File: src/rtl/button_debounce_if.sv
// Push-button strobe bundle: raw key pin in, debounced level and control strobes out.
// The debouncer drives it through master; consumers (LED blinker, timer) attach as slave.
interface button_debounce_if;
    logic key_in;
    logic key_level;
    logic press_pulse;
    logic release_pulse;
    logic long_press_pulse;
    logic toggle_state;

    modport master (
        input  key_in,
        output key_level,
        output press_pulse,
        output release_pulse,
        output long_press_pulse,
        output toggle_state
    );

    modport slave (
        output key_in,
        input  key_level,
        input  press_pulse,
        input  release_pulse,
        input  long_press_pulse,
        input  toggle_state
    );
endinterface

File: src/rtl/button_debounce.sv
// Debounces a raw asynchronous push-button into a clean level and registered
// one-cycle press / release / long-press strobes plus a press-toggled state bit.
module button_debounce #(
    parameter int unsigned DEBOUNCE_CYCLES   = 1_000_000,
    parameter int unsigned LONG_PRESS_CYCLES = 50_000_000,
    parameter bit          ACTIVE_LOW        = 1'b1
) (
    input  logic              sys_clk,
    input  logic              rst_n,
    button_debounce_if.master btn
);

    typedef enum logic [1:0] {
        IDLE         = 2'd0,
        PRESS_WAIT   = 2'd1,
        PRESSED      = 2'd2,
        RELEASE_WAIT = 2'd3
    } state_t;

    localparam logic [31:0] DB_TERM   = DEBOUNCE_CYCLES - 32'd1;
    localparam logic [31:0] HOLD_TERM = LONG_PRESS_CYCLES - 32'd1;

    state_t      state;
    state_t      state_nxt;

    logic        key_raw;
    logic        key_sync_p0;
    logic        key_sync_p1;
    logic        sync;

    logic [31:0] cnt;
    logic [31:0] cnt_nxt;
    logic [31:0] hold_cnt;
    logic [31:0] hold_cnt_nxt;
    logic        long_done;
    logic        long_done_nxt;
    logic        db_done;

    logic        key_level;
    logic        key_level_nxt;
    logic        toggle_state;
    logic        toggle_state_nxt;
    logic        press_pulse;
    logic        press_pulse_nxt;
    logic        release_pulse;
    logic        release_pulse_nxt;
    logic        long_press_pulse;
    logic        long_press_pulse_nxt;

    // Normalise polarity so the rest of the block always treats 1 as pressed.
    assign key_raw = btn.key_in ^ ACTIVE_LOW;

    // Stage p0 -> p1: two-flop synchronizer for the asynchronous pin.
    always_ff @(posedge sys_clk) begin
        if (!rst_n) begin
            key_sync_p0 <= 1'b0;
            key_sync_p1 <= 1'b0;
        end else begin
            key_sync_p0 <= key_raw;
            key_sync_p1 <= key_sync_p0;
        end
    end

    assign sync    = key_sync_p1;
    assign db_done = (cnt == DB_TERM);

    always_ff @(posedge sys_clk) begin
        if (!rst_n) begin
            state <= IDLE;
        end else begin
            state <= state_nxt;
        end
    end

    always_comb begin
        state_nxt = state;
        case (state)
            IDLE: begin
                if (sync) state_nxt = PRESS_WAIT;
            end
            PRESS_WAIT: begin
                if (!sync)        state_nxt = IDLE;
                else if (db_done) state_nxt = PRESSED;
            end
            PRESSED: begin
                if (!sync) state_nxt = RELEASE_WAIT;
            end
            RELEASE_WAIT: begin
                if (sync)         state_nxt = PRESSED;
                else if (db_done) state_nxt = IDLE;
            end
            default: state_nxt = IDLE;
        endcase
    end

    always_comb begin
        cnt_nxt              = cnt;
        hold_cnt_nxt         = hold_cnt;
        long_done_nxt        = long_done;
        key_level_nxt        = key_level;
        toggle_state_nxt     = toggle_state;
        press_pulse_nxt      = 1'b0;
        release_pulse_nxt    = 1'b0;
        long_press_pulse_nxt = 1'b0;

        case (state)
            IDLE: begin
                if (sync) cnt_nxt = 32'd0;
            end
            PRESS_WAIT: begin
                if (sync) begin
                    if (db_done) begin
                        key_level_nxt    = 1'b1;
                        press_pulse_nxt  = 1'b1;
                        toggle_state_nxt = ~toggle_state;
                        hold_cnt_nxt     = 32'd0;
                        long_done_nxt    = 1'b0;
                    end else begin
                        cnt_nxt = cnt + 32'd1;
                    end
                end
            end
            PRESSED: begin
                if (!sync) cnt_nxt = 32'd0;
            end
            RELEASE_WAIT: begin
                if (!sync) begin
                    if (db_done) begin
                        key_level_nxt     = 1'b0;
                        release_pulse_nxt = 1'b1;
                    end else begin
                        cnt_nxt = cnt + 32'd1;
                    end
                end
            end
            default: ;
        endcase

        // Hold timer runs through release bounces; an accepted release pre-empts the long-press strobe.
        if ((state == PRESSED || state == RELEASE_WAIT) && !release_pulse_nxt && !long_done) begin
            if (hold_cnt == HOLD_TERM) begin
                long_press_pulse_nxt = 1'b1;
                long_done_nxt        = 1'b1;
            end else begin
                hold_cnt_nxt = hold_cnt + 32'd1;
            end
        end
    end

    always_ff @(posedge sys_clk) begin
        if (!rst_n) begin
            cnt              <= 32'd0;
            hold_cnt         <= 32'd0;
            long_done        <= 1'b0;
            key_level        <= 1'b0;
            toggle_state     <= 1'b0;
            press_pulse      <= 1'b0;
            release_pulse    <= 1'b0;
            long_press_pulse <= 1'b0;
        end else begin
            cnt              <= cnt_nxt;
            hold_cnt         <= hold_cnt_nxt;
            long_done        <= long_done_nxt;
            key_level        <= key_level_nxt;
            toggle_state     <= toggle_state_nxt;
            press_pulse      <= press_pulse_nxt;
            release_pulse    <= release_pulse_nxt;
            long_press_pulse <= long_press_pulse_nxt;
        end
    end

    assign btn.key_level        = key_level;
    assign btn.press_pulse      = press_pulse;
    assign btn.release_pulse    = release_pulse;
    assign btn.long_press_pulse = long_press_pulse;
    assign btn.toggle_state     = toggle_state;

    a_press_release_exclusive : assert property (
        @(posedge sys_clk) disable iff (!rst_n) !(press_pulse && release_pulse)
    );

endmodule

File: src/flat_wrapper.sv
// flat-port wrapper written by rule: the top's interface ports become plain ports
module button_debounce_flat 
#(
    parameter int unsigned DEBOUNCE_CYCLES   = 1_000_000,
    parameter int unsigned LONG_PRESS_CYCLES = 50_000_000,
    parameter bit          ACTIVE_LOW        = 1'b1
)
  (sys_clk, rst_n, btn_key_in, btn_key_level, btn_press_pulse, btn_release_pulse, btn_long_press_pulse, btn_toggle_state);
  button_debounce_if btn_i ();
  input  logic sys_clk;
  input  logic rst_n;
  input wire logic [$bits(btn_i.key_in)-1:0] btn_key_in;
  output wire logic [$bits(btn_i.key_level)-1:0] btn_key_level;
  output wire logic [$bits(btn_i.press_pulse)-1:0] btn_press_pulse;
  output wire logic [$bits(btn_i.release_pulse)-1:0] btn_release_pulse;
  output wire logic [$bits(btn_i.long_press_pulse)-1:0] btn_long_press_pulse;
  output wire logic [$bits(btn_i.toggle_state)-1:0] btn_toggle_state;
  assign btn_i.key_in = btn_key_in;
  assign btn_key_level = btn_i.key_level;
  assign btn_press_pulse = btn_i.press_pulse;
  assign btn_release_pulse = btn_i.release_pulse;
  assign btn_long_press_pulse = btn_i.long_press_pulse;
  assign btn_toggle_state = btn_i.toggle_state;
  button_debounce #(.DEBOUNCE_CYCLES(DEBOUNCE_CYCLES), .LONG_PRESS_CYCLES(LONG_PRESS_CYCLES), .ACTIVE_LOW(ACTIVE_LOW)) u_core (.sys_clk(sys_clk), .rst_n(rst_n), .btn(btn_i));
endmodule
File: config.mk
export PLATFORM = asap7
export DESIGN_NAME = button_debounce_flat
export DESIGN_NICKNAME = d
export VERILOG_FILES = /design/src/rtl/button_debounce_if.sv /design/src/rtl/button_debounce.sv /design/src/flat_wrapper.sv
export SDC_FILE = /design/constraint.sdc
export NUM_CORES = 1
export LEC_CHECK = 0
export ABC_AREA = 1
export BUFFER_PORTS_ARGS = -buffer_cell BUFx3_ASAP7_75t_R
export CAP_MARGIN = 40
export CORE_MARGIN = 2
export CORE_UTILIZATION = 58
export CORNER = TC
export CTS_CLUSTER_DIAMETER = 25
export DETAILED_ROUTE_END_ITERATION = 6
export PLACE_DENSITY = 0.84
export RECOVER_POWER = 100
export SYNTH_ARGS = -nofsm -noshare
export SYNTH_HDL_FRONTEND = slang
export SYNTH_SLANG_ARGS = --single-unit
File: constraint.sdc
# times in ps, capacitances in fF
create_clock -name sys_clk -period 270 [get_ports sys_clk]
set_input_delay 54 -clock sys_clk [delete_from_list [all_inputs] [get_ports sys_clk]]
set_output_delay 54 -clock sys_clk [all_outputs]
set_load 0.5 [all_outputs]
==> run_results.csv, run 1 <==
group,metric,value,unit
clocking,cts.path.max_buffers,2,
route,wl_per_cell,2.369,um
sta,maxSlewHeadroom,75.06,%
logic_synthesis,ys_seq_elements,74,
logic_synthesis,yosysTopAreaCell,"DFFHQNx1",
placement,dp.cells,921,
route,drt_iter0_markers,158,
global_routing,grt_max_degree,27,
route,drc,0,
sta,min_period,307.7,ps
pwr,irDropWorstVdd,0.002976,V
route,vias,7282,
pwr,power.switching,0.1512,mW
sta,setup_slack,-37.73,ps
sta,finalClockSkew,5.673,ps
global_routing,grt_remaining_overflow,0,
route,viasPerCell,7.507,
worst_setup_path,cp.required,324,ps
worst_setup_path,cp_data_arrival_time,362,ps
worst_setup_path,reg2regPathDepth,9,
pwr,p_leak,123.2,nW
sta,rsz0062_at_grt,"yes",
layout,fin_nets,880,
worst_setup_path,critPathCaptureType,"register",
run_status,status,"finished with violations",
worst_setup_path,worstPathMaxFanout,26,
pwr,intPower,0.4657,mW
layout,diodes,0,
placement,preCtsSetupSlack,-27.14,ps
worst_setup_path,start_kind,"register",
floorplan,rows,44,
worst_setup_path,crit_type,"register to register",
layout,n_fill_cell,512,
route,finalWirelength,2298,um
pwr,p_per_area,5635,mW/mm^2
worst_setup_path,crit_start,"u_core.cnt[31]",
floorplan,start_util,60.41,%
clocking,cts_root_buffer,"BUFx4",
logic_synthesis,synth_area_leaders,"DFFHQNx1, NAND2x1, NOR2x1",
pwr,clkPwrFrac,42.4,%
pwr,fin_total_pwr,0.6170,mW
sta,final_hold_viol_count,0,
clocking,cts_sinks,74,
logic_synthesis,synth.distinct_cells,35,
worst_setup_path,r2r_slack,-38,ps
sta,slew_viol_final,0,
route,ant_nets,0,
logic_synthesis,ys_seq_area_share,24.64,%
logic_synthesis,netlist_instances,714,
min_path,min_path_cells,3,
clocking,clk_latency,67,ps
layout,multi_input_area,60.93,um^2
floorplan,fp.coreArea,145.0,um^2
placement,hpwl,1476,um
clocking,cts_made_buffers,9,
worst_setup_path,timing.rr.end,"u_core.cnt[3]",
run_status,violations,"setup timing",
sta,fin_crit_sh,114.0,%
clocking,path_clk_slew,27,ps
logic_synthesis,synth_nets,717,
clocking,cts_tree,"built",
layout,area_delta_synth_final,25.02,%
pwr,p_sw_share,24.50,%
global_routing,grt_pass1_wl,3367,um
pwr,power_frac_seq,52.3,%
floorplan,die_y,16.29,um
sta,setup_viol,67,
sta,max_slew.worst_pin.slew,79.82,ps
placement,gp_congestion,0.5932,
layout,ff_latch_area,21.61,um^2
floorplan,ioPinCount,8,
job,timing.max_cap.violations,0,
logic_synthesis,synth_top_area_share,24.64,%
logic_synthesis,synthesis.area,87.58,um^2
global_routing,grt_pass1_vias,6566,
min_path,hold_path_class,"primary input to register",
route,dr.pass1.iters,4,
floorplan,dieWidth,16.29,um
sta,max_freq,3250,MHz
logic_synthesis,avgSynthCellArea,0.1227,um^2
placement,portBuffers,7,
layout,drive_gt1_share,40.36,%
worst_setup_path,endpoint,"u_core.cnt[3]",
clocking,htree_levels,3,
layout,final-instance-count-excl-fill,970,
layout,reg_top3,"u_core.cnt (32), u_core.hold_cnt (32), u_core.state (2)",
global_routing,grt_usage,9.913,%
worst_setup_path,r2r-start,"u_core.cnt[31]",
logic_synthesis,synth_warnings,1,
pwr,pwr-share-comb,5.2,%
floorplan,dieArea,265.3,um^2
-- per-layer routing --
metal	routed length [um]	share of wire, %	GRT usage, %	up-vias
M7	0	0	0	-
M6	0	0	0	0
M5	63	2.7	2.436	0
M4	249	11	1.722	68
M3	1219	53	21.61	606
M2	766	33	21.71	4001
M1	-	-	-	2607
-- Yosys cell counts --
cell,instances
OA21x2,15
BUFx3,8
AO21x1,18
BUFx12f,4
AND4x1,15
AND3x1,28
AND5x1,1
INVx1,71
XOR2x2,28
OR3x1,9
BUFx4f,1
XNOR2x2,1
NOR2x2,14
NOR2x1,92
AND2x2,35
OAI22x1,4
DFFHQNx1,74
INVx2,4
XNOR2x1,1
OR4x1,3
NOR3x1,9
BUFx6f,4
NOR3x2,6
INVx4,3
OAI21x1,26
INVx3,2
NAND3x1,41
AOI21x1,53
OR2x2,4
AOI211x1,2
AND3x2,1
NAND3x2,5
NAND2x2,6
NAND2x1,113
BUFx2,13
-- power by group through the flow --
stage	Combinational, mW	Sequential, mW	Clock [mW]
global route	0.0326	0.323	0.273
floorplan	0.0228	0.337	0
CTS	0.0298	0.323	0.261
finish	0.0322	0.323	0.262
detailed placement	0.0271	0.337	0
global placement	0.0267	0.337	0
-- through the flow --
| stage | util, % | hold WS, ps | cell area (um^2) | TNS, ps |
|---|---|---|---|---|
| 2_1_floorplan | - | 48.86 | 88.91 | -1340 |
| 3_3_place_gp | 69.94 | 48.78 | 101.4 | -798.5 |
| 3_5_place_dp | 69.94 | 50.34 | 101.4 | -1099 |
| 4_1_cts | 74.34 | 7.224 | 107.8 | -432.0 |
| 5_1_grt | 75.52 | 5.625 | 109.5 | -1900 |
| 6_report | 75.52 | 8.639 | 109.5 | -1510 |
-- critical path, cell delays in order (launching register included) --
cell and delay [ps]:
DFFHQNx1 63, NAND2x1 26, NOR2x2 19, NAND2x2 16, NOR2x2 17, NAND3x2 30, NAND2x2 20, BUFx12f 26
OR3x1 43, AOI21x1 16
-- kinds of logic after synthesis --
group                     Yosys count  share of synthesized area [%]
DFF                                74                          24.64
xor gates and xnor gates           30                          5.510
AOI/OAI and AO/OA                 118                          15.13
buffers and inverters             110                          8.157
and+or+nand+nor                   382                          46.56
-- repair_timing --
item                                    in CTS  in global routing
setup buffers                               24                  7
hold buffers                                 1                  0
pin swaps                                   37                 37
endpoints found under the setup margin      64                 67
cloned                                       1                  0
hold endpoints to repair                     1                  0
resized for setup                           39                 18
-- worst min path at each step --
stage | slack [ps] | start | end
floorplan | 49 | u_core.key_sync_p0 | u_core.key_sync_p1
global placement | 49 | u_core.key_sync_p0 | u_core.key_sync_p1
detailed placement | 50 | u_core.key_sync_p0 | u_core.key_sync_p1
CTS | 7 | btn_key_in | u_core.key_sync_p0
global route | 6 | btn_key_in | u_core.key_sync_p0
finish | 9 | btn_key_in | u_core.key_sync_p0
-- final cells by class --
cell class | count | share of cell area (%)
inverters | 80 | 3.595
multi-input cells | 530 | 55.65
repair buffers | 182 | 16.76
clock inverters | 3 | 0.2796
clock buffers | 13 | 1.638
flip-flops and latches | 74 | 19.73
well taps | 88 | 2.344
-- placed cells by master, fill, tap and decap left out, types with 5 or more instances in the layout --
cell / count
NAND3x2: 8
NAND3x1: 38
INVx4: 5
NOR3x1: 7
BUFx4: 9
NAND2x2: 25
NOR2x1: 89
OR3x1: 9
AOI21x1: 53
BUFx6f: 29
NOR2x2: 17
INVx1: 68
NOR3x2: 8
AO21x1: 18
AND2x2: 35
BUFx3: 146
OAI21x1: 26
NAND2x1: 94
AND3x1: 26
DFFHQNx1: 72
AND4x1: 15
OA21x2: 15
XOR2x2: 28
Note: power is estimated with default switching activity, not from simulation.
==> run 2, diff against run 1 <==
REMOVE_ABC_BUFFERS = 1   (was unset)
==> run 2 against run 1 <==
  * The run still ends with setup timing unresolved
  * Wire length down 9.7%
  * Cell count shrank 0.93%
  * Worst hold slack gained 5.5 ps
  * Clock power shrank 11%
  * Highest routed layer unchanged
  * Utilization down 1.1 points
  * Sequential share of layout area grew 0.27 points
  * Final area is 1.5% lower
==> run_results.csv, run 2 (same netlist as run 1, synthesis figures left out) <==
group,metric,value,unit
layout,n_fill_cell,567,
worst_setup_path,critPathTopFamily,"simple AND/OR/NAND/NOR gates",
layout,area_delta_synth_final,23.17,%
worst_setup_path,crit_type,"register to register",
worst_setup_path,cp_data_arrival_time,348,ps
sta,setup_viol,66,
worst_setup_path,start_kind,"register",
route,wl_per_cell,2.158,um
layout,layout_commonest_cell,"BUFx3",
route,wl_m3,1205,um
clocking,cts_sinks,74,
clocking,cts.path.max_buffers,2,
layout,fin_nets,871,
worst_setup_path,cp.required,321,ps
route,drt_iter0_markers,136,
global_routing,grt_remaining_overflow,0,
sta,rsz0062_at_grt,"yes",
placement,hpwl,1433,um
global_routing,grt_pass1_wl,3184,um
worst_setup_path,crit_chain,"NAND2x2 > NOR2x2 > NAND2x2 > NOR2x2 > NAND3x2 > OAI21x1 > BUFx3 > NOR2x2 > NAND2x1 > AOI21x1",
clocking,cts_tree,"built",
placement,portBuffers,7,
min_path,hold_path_class,"primary input to register",
sta,fin_crit_sh,110.2,%
pwr,p_leak,119.0,nW
layout,drive_gt1_share,39.06,%
floorplan,fp.coreArea,145.0,um^2
pwr,p_per_area,5478,mW/mm^2
sta,final_hold_viol_count,0,
floorplan,dieArea,265.3,um^2
route,drc,0,
global_routing,grt_usage,9.259,%
floorplan,ioPinCount,8,
sta,setup_slack,-27.65,ps
route,finalWirelength,2074,um
placement,gp_congestion,0.5742,
route,vias,6758,
sta,finalClockSkew,4.480,ps
pwr,irDropWorstVdd,0.002247,V
floorplan,dieWidth,16.29,um
global_routing,grt_pass1_vias,6504,
layout,diodes,0,
sta,maxSlewHeadroom,75.84,%
worst_setup_path,critPathMostFrequentCell,"NOR2x2",
worst_setup_path,crit_start,"u_core.cnt[23]",
layout,multi_input_area,60.77,um^2
min_path,worstHoldStart,"btn_key_in",
layout,layout_common_cells,"BUFx3, NAND2x1, NOR2x1",
clocking,cts_made_buffers,9,
layout,finalCoreUtilization,74.41,%
route,viasPerCell,7.032,
sta,max_freq,3360,MHz
floorplan,rows,44,
worst_setup_path,slowest_delay,64,ps
worst_setup_path,r2r-start,"u_core.cnt[23]",
route,dr.max_layer_used,"M5",
worst_setup_path,r2r_slack,-28,ps
floorplan,die_y,16.29,um
sta,hold_slack,14.10,ps
worst_setup_path,crit_buf_inv,1,
worst_setup_path,worstPathMaxFanout,7,
worst_setup_path,critPathCaptureType,"register",
layout,final_area,107.9,um^2
pwr,fin_total_pwr,0.5910,mW
global_routing,grt_max_degree,17,
route,wl_m2,639,um
sta,max_slew.worst_pin.slew,77.30,ps
floorplan,start_util,60.41,%
placement,dp.cells,918,
layout,final-instance-count-excl-fill,961,
route,ant_nets,0,
layout,reg_top3,"u_core.cnt (32), u_core.hold_cnt (32), u_core.state (2)",
run_status,status,"finished with violations",
sta,setup_tns,-1357,ps
sta,min_period,297.6,ps
layout,ff_latch_area,21.58,um^2
clocking,path_clk_slew,23,ps
route,m4_wirelength,177,um
worst_setup_path,slowest_stage,"DFFHQNx1",
clocking,cts_root_buffer,"BUFx4",
job,timing.max_cap.violations,0,
clocking,clk_latency,65,ps
sta,slew_viol_final,0,
placement,preCtsSetupSlack,-28.82,ps
run_status,violations,"setup timing",
clocking,htree_levels,3,
placement,placed_area,100.5,um^2
route,dr.pass1.iters,4,
[run 2: cell types whose count changed in the layout (fill, tap and decap cells not counted), sizes merged]
cell	before	now
INV	83	80
BUF	195	189
[run 2: cell type report]
class	count	area share [%]
well taps	88	2.379
clock buffers	16	1.689
inverters	80	3.500
multi-input cells	530	56.33
flip-flops and latches	74	20.00
repair buffers	173	16.10
[run 2: repair_timing]
action,CTS,global route
hold endpoints to repair,1,0
gates resized for setup,39,23
setup endpoints to repair,66,67
pin swaps,29,42
setup buffers,20,8
cloned,3,0
hold buffers,1,0
[run 2: worst min-delay path: cells and delay by family]
kind / cells / cell delay, ps
buf+inv: 2 / 30
simple gates: 1 / 9
[run 2: worst paths after layout]
path | to | depth (start not counted)
worst max-delay path | u_core.hold_cnt[23] | 10
worst min-delay path | u_core.key_sync_p0 | 3
worst max register to register | u_core.hold_cnt[23] | 10
worst min register to register | u_core.key_sync_p1 | 1
[run 2: per-layer routing]
metal | vias up | GRT usage (%)
M1 | 2589 | -
M2 | 3690 | 17.91
M3 | 437 | 22.33
M4 | 42 | 1.960
M5 | 0 | 1.792
M6 | 0 | 0
M7 | - | 0
[run 2: report_power, final]
group	total (mW)	internal (mW)	switching [mW]	leakage, nW
Clock	0.233	0.118	0.115	2.23
Combinational	0.0345	0.0127	0.0217	101
Sequential	0.323	0.323	0.000395	16.2
==> run 3, diff against run 2 <==
ABC_AREA = unset   (was 1)
CORE_UTILIZATION = 57   (was 58)
==> run 3 against run 2 <==
  * The flow still finishes with violations (setup timing)
  * Via count decreased by 12%
  * Cell count decreased by 25%
  * Global-route usage increased by 0.76 points
  * Synthesized cell count decreased by 32%
  * Worst hold slack improved by 2.8 ps
  * Register-to-register slack got worse by 65 ps
  * Combinational power decreased by 32%
  * Total power increased by 6.5%
  * Non-clock buffer count decreased by 9
  * Clock power increased by 22%
  * Maximum frequency decreased by 18%
  * First-iteration DRC count increased by 25%
  * Critical path type unchanged
  * Critical endpoint is now u_core.cnt[25]
==> run_results.csv, run 3 <==
group,metric,value,unit
run_status,status,"finished with violations",
run_status,violations,"setup timing",
logic_synthesis,synthArstFlopShare,0,%
global_routing,grt_max_degree,31,
logic_synthesis,yosys-top-cells-count,"DFFHQNx1, INVx1, OR3x1",
floorplan,dieArea,203.3,um^2
logic_synthesis,yosysMostFrequentCell,"DFFHQNx1",
worst_setup_path,crit_type,"register to register",
layout,final-instance-count-excl-fill,717,
worst_setup_path,slowest_stage,"DFFHQNx1",
logic_synthesis,yosys.area_share.simple,35.69,%
sta,max_freq,2755,MHz
sta,slew_viol_final,0,
floorplan,die_y,14.26,um
layout,area_delta_synth_final,35.30,%
layout,fin_nets,641,
global_routing,grt_remaining_overflow,0,
logic_synthesis,synth.distinct_cells,30,
route,viasPerCell,8.301,
min_path,hold_path_class,"primary input to register",
placement,dp.cells,659,
sta,hold_slack,16.92,ps
logic_synthesis,synth_warnings,1,
floorplan,rows,37,
logic_synthesis,synth_top_area_share,35.98,%
layout,layout_common_cells,"BUFx3, DFFHQNx1, INVx1",
layout,reg_top3,"u_core.cnt (32), u_core.hold_cnt (32), u_core.state (2)",
logic_synthesis,synthAdderAreaFrac,0,%
route,dr.pass1.iters,4,
layout,ff_latch_area,21.58,um^2
sta,setup_tns,-4946,ps
logic_synthesis,netlist_instances,485,
clocking,cts_sinks,74,
logic_synthesis,ys_seq_area_share,35.98,%
placement,placed_area,71.72,um^2
sta,rsz0062_at_grt,"yes",
layout,drive_gt1_share,45.72,%
worst_setup_path,critPathMostFrequentCell,"OR4x1",
sta,fin_crit_sh,134.4,%
route,finalWirelength,1957,um
clocking,cts.path.max_buffers,2,
layout,diodes,0,
floorplan,fp.coreArea,101.4,um^2
route,drt_iter0_markers,170,
clocking,cts_root_buffer,"BUFx2",
logic_synthesis,synth_comb_area_leader,"simple AND/OR/NAND/NOR gates",
route,drc,0,
route,vias,5952,
clocking,cts_tree,"built",
worst_setup_path,cp_data_arrival_time,423,ps
sta,setup_viol,72,
worst_setup_path,slowest_delay,63,ps
logic_synthesis,avgSynthCellArea,0.1236,um^2
clocking,cts_made_buffers,9,
worst_setup_path,crit_chain,"OR3x1 > OR4x1 > OR4x1 > OR4x1 > OR3x1 > XOR2x2 > AND2x2",
sta,maxSlewHeadroom,60.93,%
sta,final_hold_viol_count,0,
floorplan,ioPinCount,8,
logic_synthesis,yosysTopAreaCell,"DFFHQNx1",
pwr,irDropWorstVdd,0.004849,V
logic_synthesis,synth_compound_area_share,18.50,%
placement,portBuffers,7,
route,ant_nets,0,
placement,gp_congestion,0.6373,
placement,hpwl,962.4,um
worst_setup_path,cp.required,329,ps
clocking,htree_levels,3,
sta,max_slew.worst_pin.slew,125.0,ps
layout,layout_commonest_cell,"BUFx3",
sta,min_period,363.0,ps
logic_synthesis,synth_ff_type,"DFFHQNx1",
layout,final_area,81.14,um^2
logic_synthesis,ys_seq_elements,74,
sta,setup_slack,-93.01,ps
worst_setup_path,critPathCaptureType,"register",
layout,n_fill_cell,327,
logic_synthesis,synth_xor_area_share,3.209,%
global_routing,grt_usage,10.02,%
logic_synthesis,synth_area_leaders,"DFFHQNx1, OR3x1, AND3x1",
layout,multi_input_area,36.25,um^2
job,timing.max_cap.violations,0,
worst_setup_path,r2r_slack,-93,ps
floorplan,dieWidth,14.26,um
route,wl_per_cell,2.729,um
global_routing,grt_pass1_vias,5194,
worst_setup_path,worstPathMaxFanout,3,
global_routing,grt_pass1_wl,2686,um
pwr,p_per_area,7759,mW/mm^2
logic_synthesis,synthesis.area,59.97,um^2
floorplan,start_util,59.13,%
worst_setup_path,start_kind,"register",
clocking,clk_latency,74,ps
sta,finalClockSkew,8.020,ps
clocking,path_clk_slew,45,ps
pwr,p_leak,100.9,nW
-- run 3: changes by cell type in the layout (fill, tap and decap cells not counted), sizes merged, moves of 16 or more --
cell and delta:
AOI21 -47, INV -26, NAND2 -98, NAND3 -44
NOR2 -85, OA211 +16, OR3 +37, OR4 +16
XOR2 -20
-- run 3: report_power, final --
| part | switching, mW | total [mW] | internal, mW |
|---|---|---|---|
| logic | 0.0138 | 0.0235 | 0.00960 |
| registers | 0.000509 | 0.322 | 0.322 |
| clock network | 0.126 | 0.284 | 0.157 |
-- run 3: repair_timing --
| item | in CTS | in global routing |
|---|---|---|
| pin swaps | 78 | 45 |
| gates resized for setup | 56 | 15 |
| setup buffers | 22 | 14 |
| gates cloned | 7 | 1 |
| hold buffers | 1 | 1 |
| endpoints found under the hold margin | 1 | 1 |
| setup endpoints to repair | 72 | 72 |
-- run 3: final timing paths --
check,end,start,cells after the start
worst min-delay path,u_core.key_sync_p0,btn_key_in,4
worst min register to register,u_core.key_sync_p1,u_core.key_sync_p0,1
worst max-delay path,u_core.cnt[25],u_core.cnt[11],7
worst max register to register,u_core.cnt[25],u_core.cnt[11],7
-- run 3: routing by layer --
layer / wire (um) / part of all wire, % / GRT usage [%]
M2: 576 / 29 / 21.17
M3: 995 / 51 / 21.41
M4: 323 / 17 / 3.616
M5: 62 / 3.2 / 2.111
M6: 0 / 0 / 0
M7: 0 / 0 / 0
-- run 3: cells by family after synthesis --
kind of cell,Yosys count
compound gates,98
simple gates,225
xor+xnor,12
buf+inv,76
flops,74
-- run 3: stage by stage --
step	utilization [%]	power, mW	worst slack, ps
2_1_floorplan	-	0.3458	-139.5
5_1_grt	80.00	0.6356	-96.26
4_1_cts	78.31	0.6192	-86.09
3_5_place_dp	70.72	0.3565	-87.54
6_report	80.00	0.6295	-93.01
3_3_place_gp	70.72	0.3562	-84.78
-- run 3: layout make-up --
| cell class | count | area share [%] |
|---|---|---|
| Tap cell | 74 | 2.659 |
| Sequential cell | 74 | 26.59 |
| Timing Repair Buffer | 164 | 20.31 |
| Clock buffer | 16 | 2.821 |
| Multi-Input combinational cell | 335 | 44.67 |
| Inverter | 54 | 2.947 |
-- run 3: critical path: cells and delay by family (launching register included) --
kind / cells / cell delay (ps)
xor+xnor: 1 / 37
flops: 1 / 63
simple gates: 6 / 250
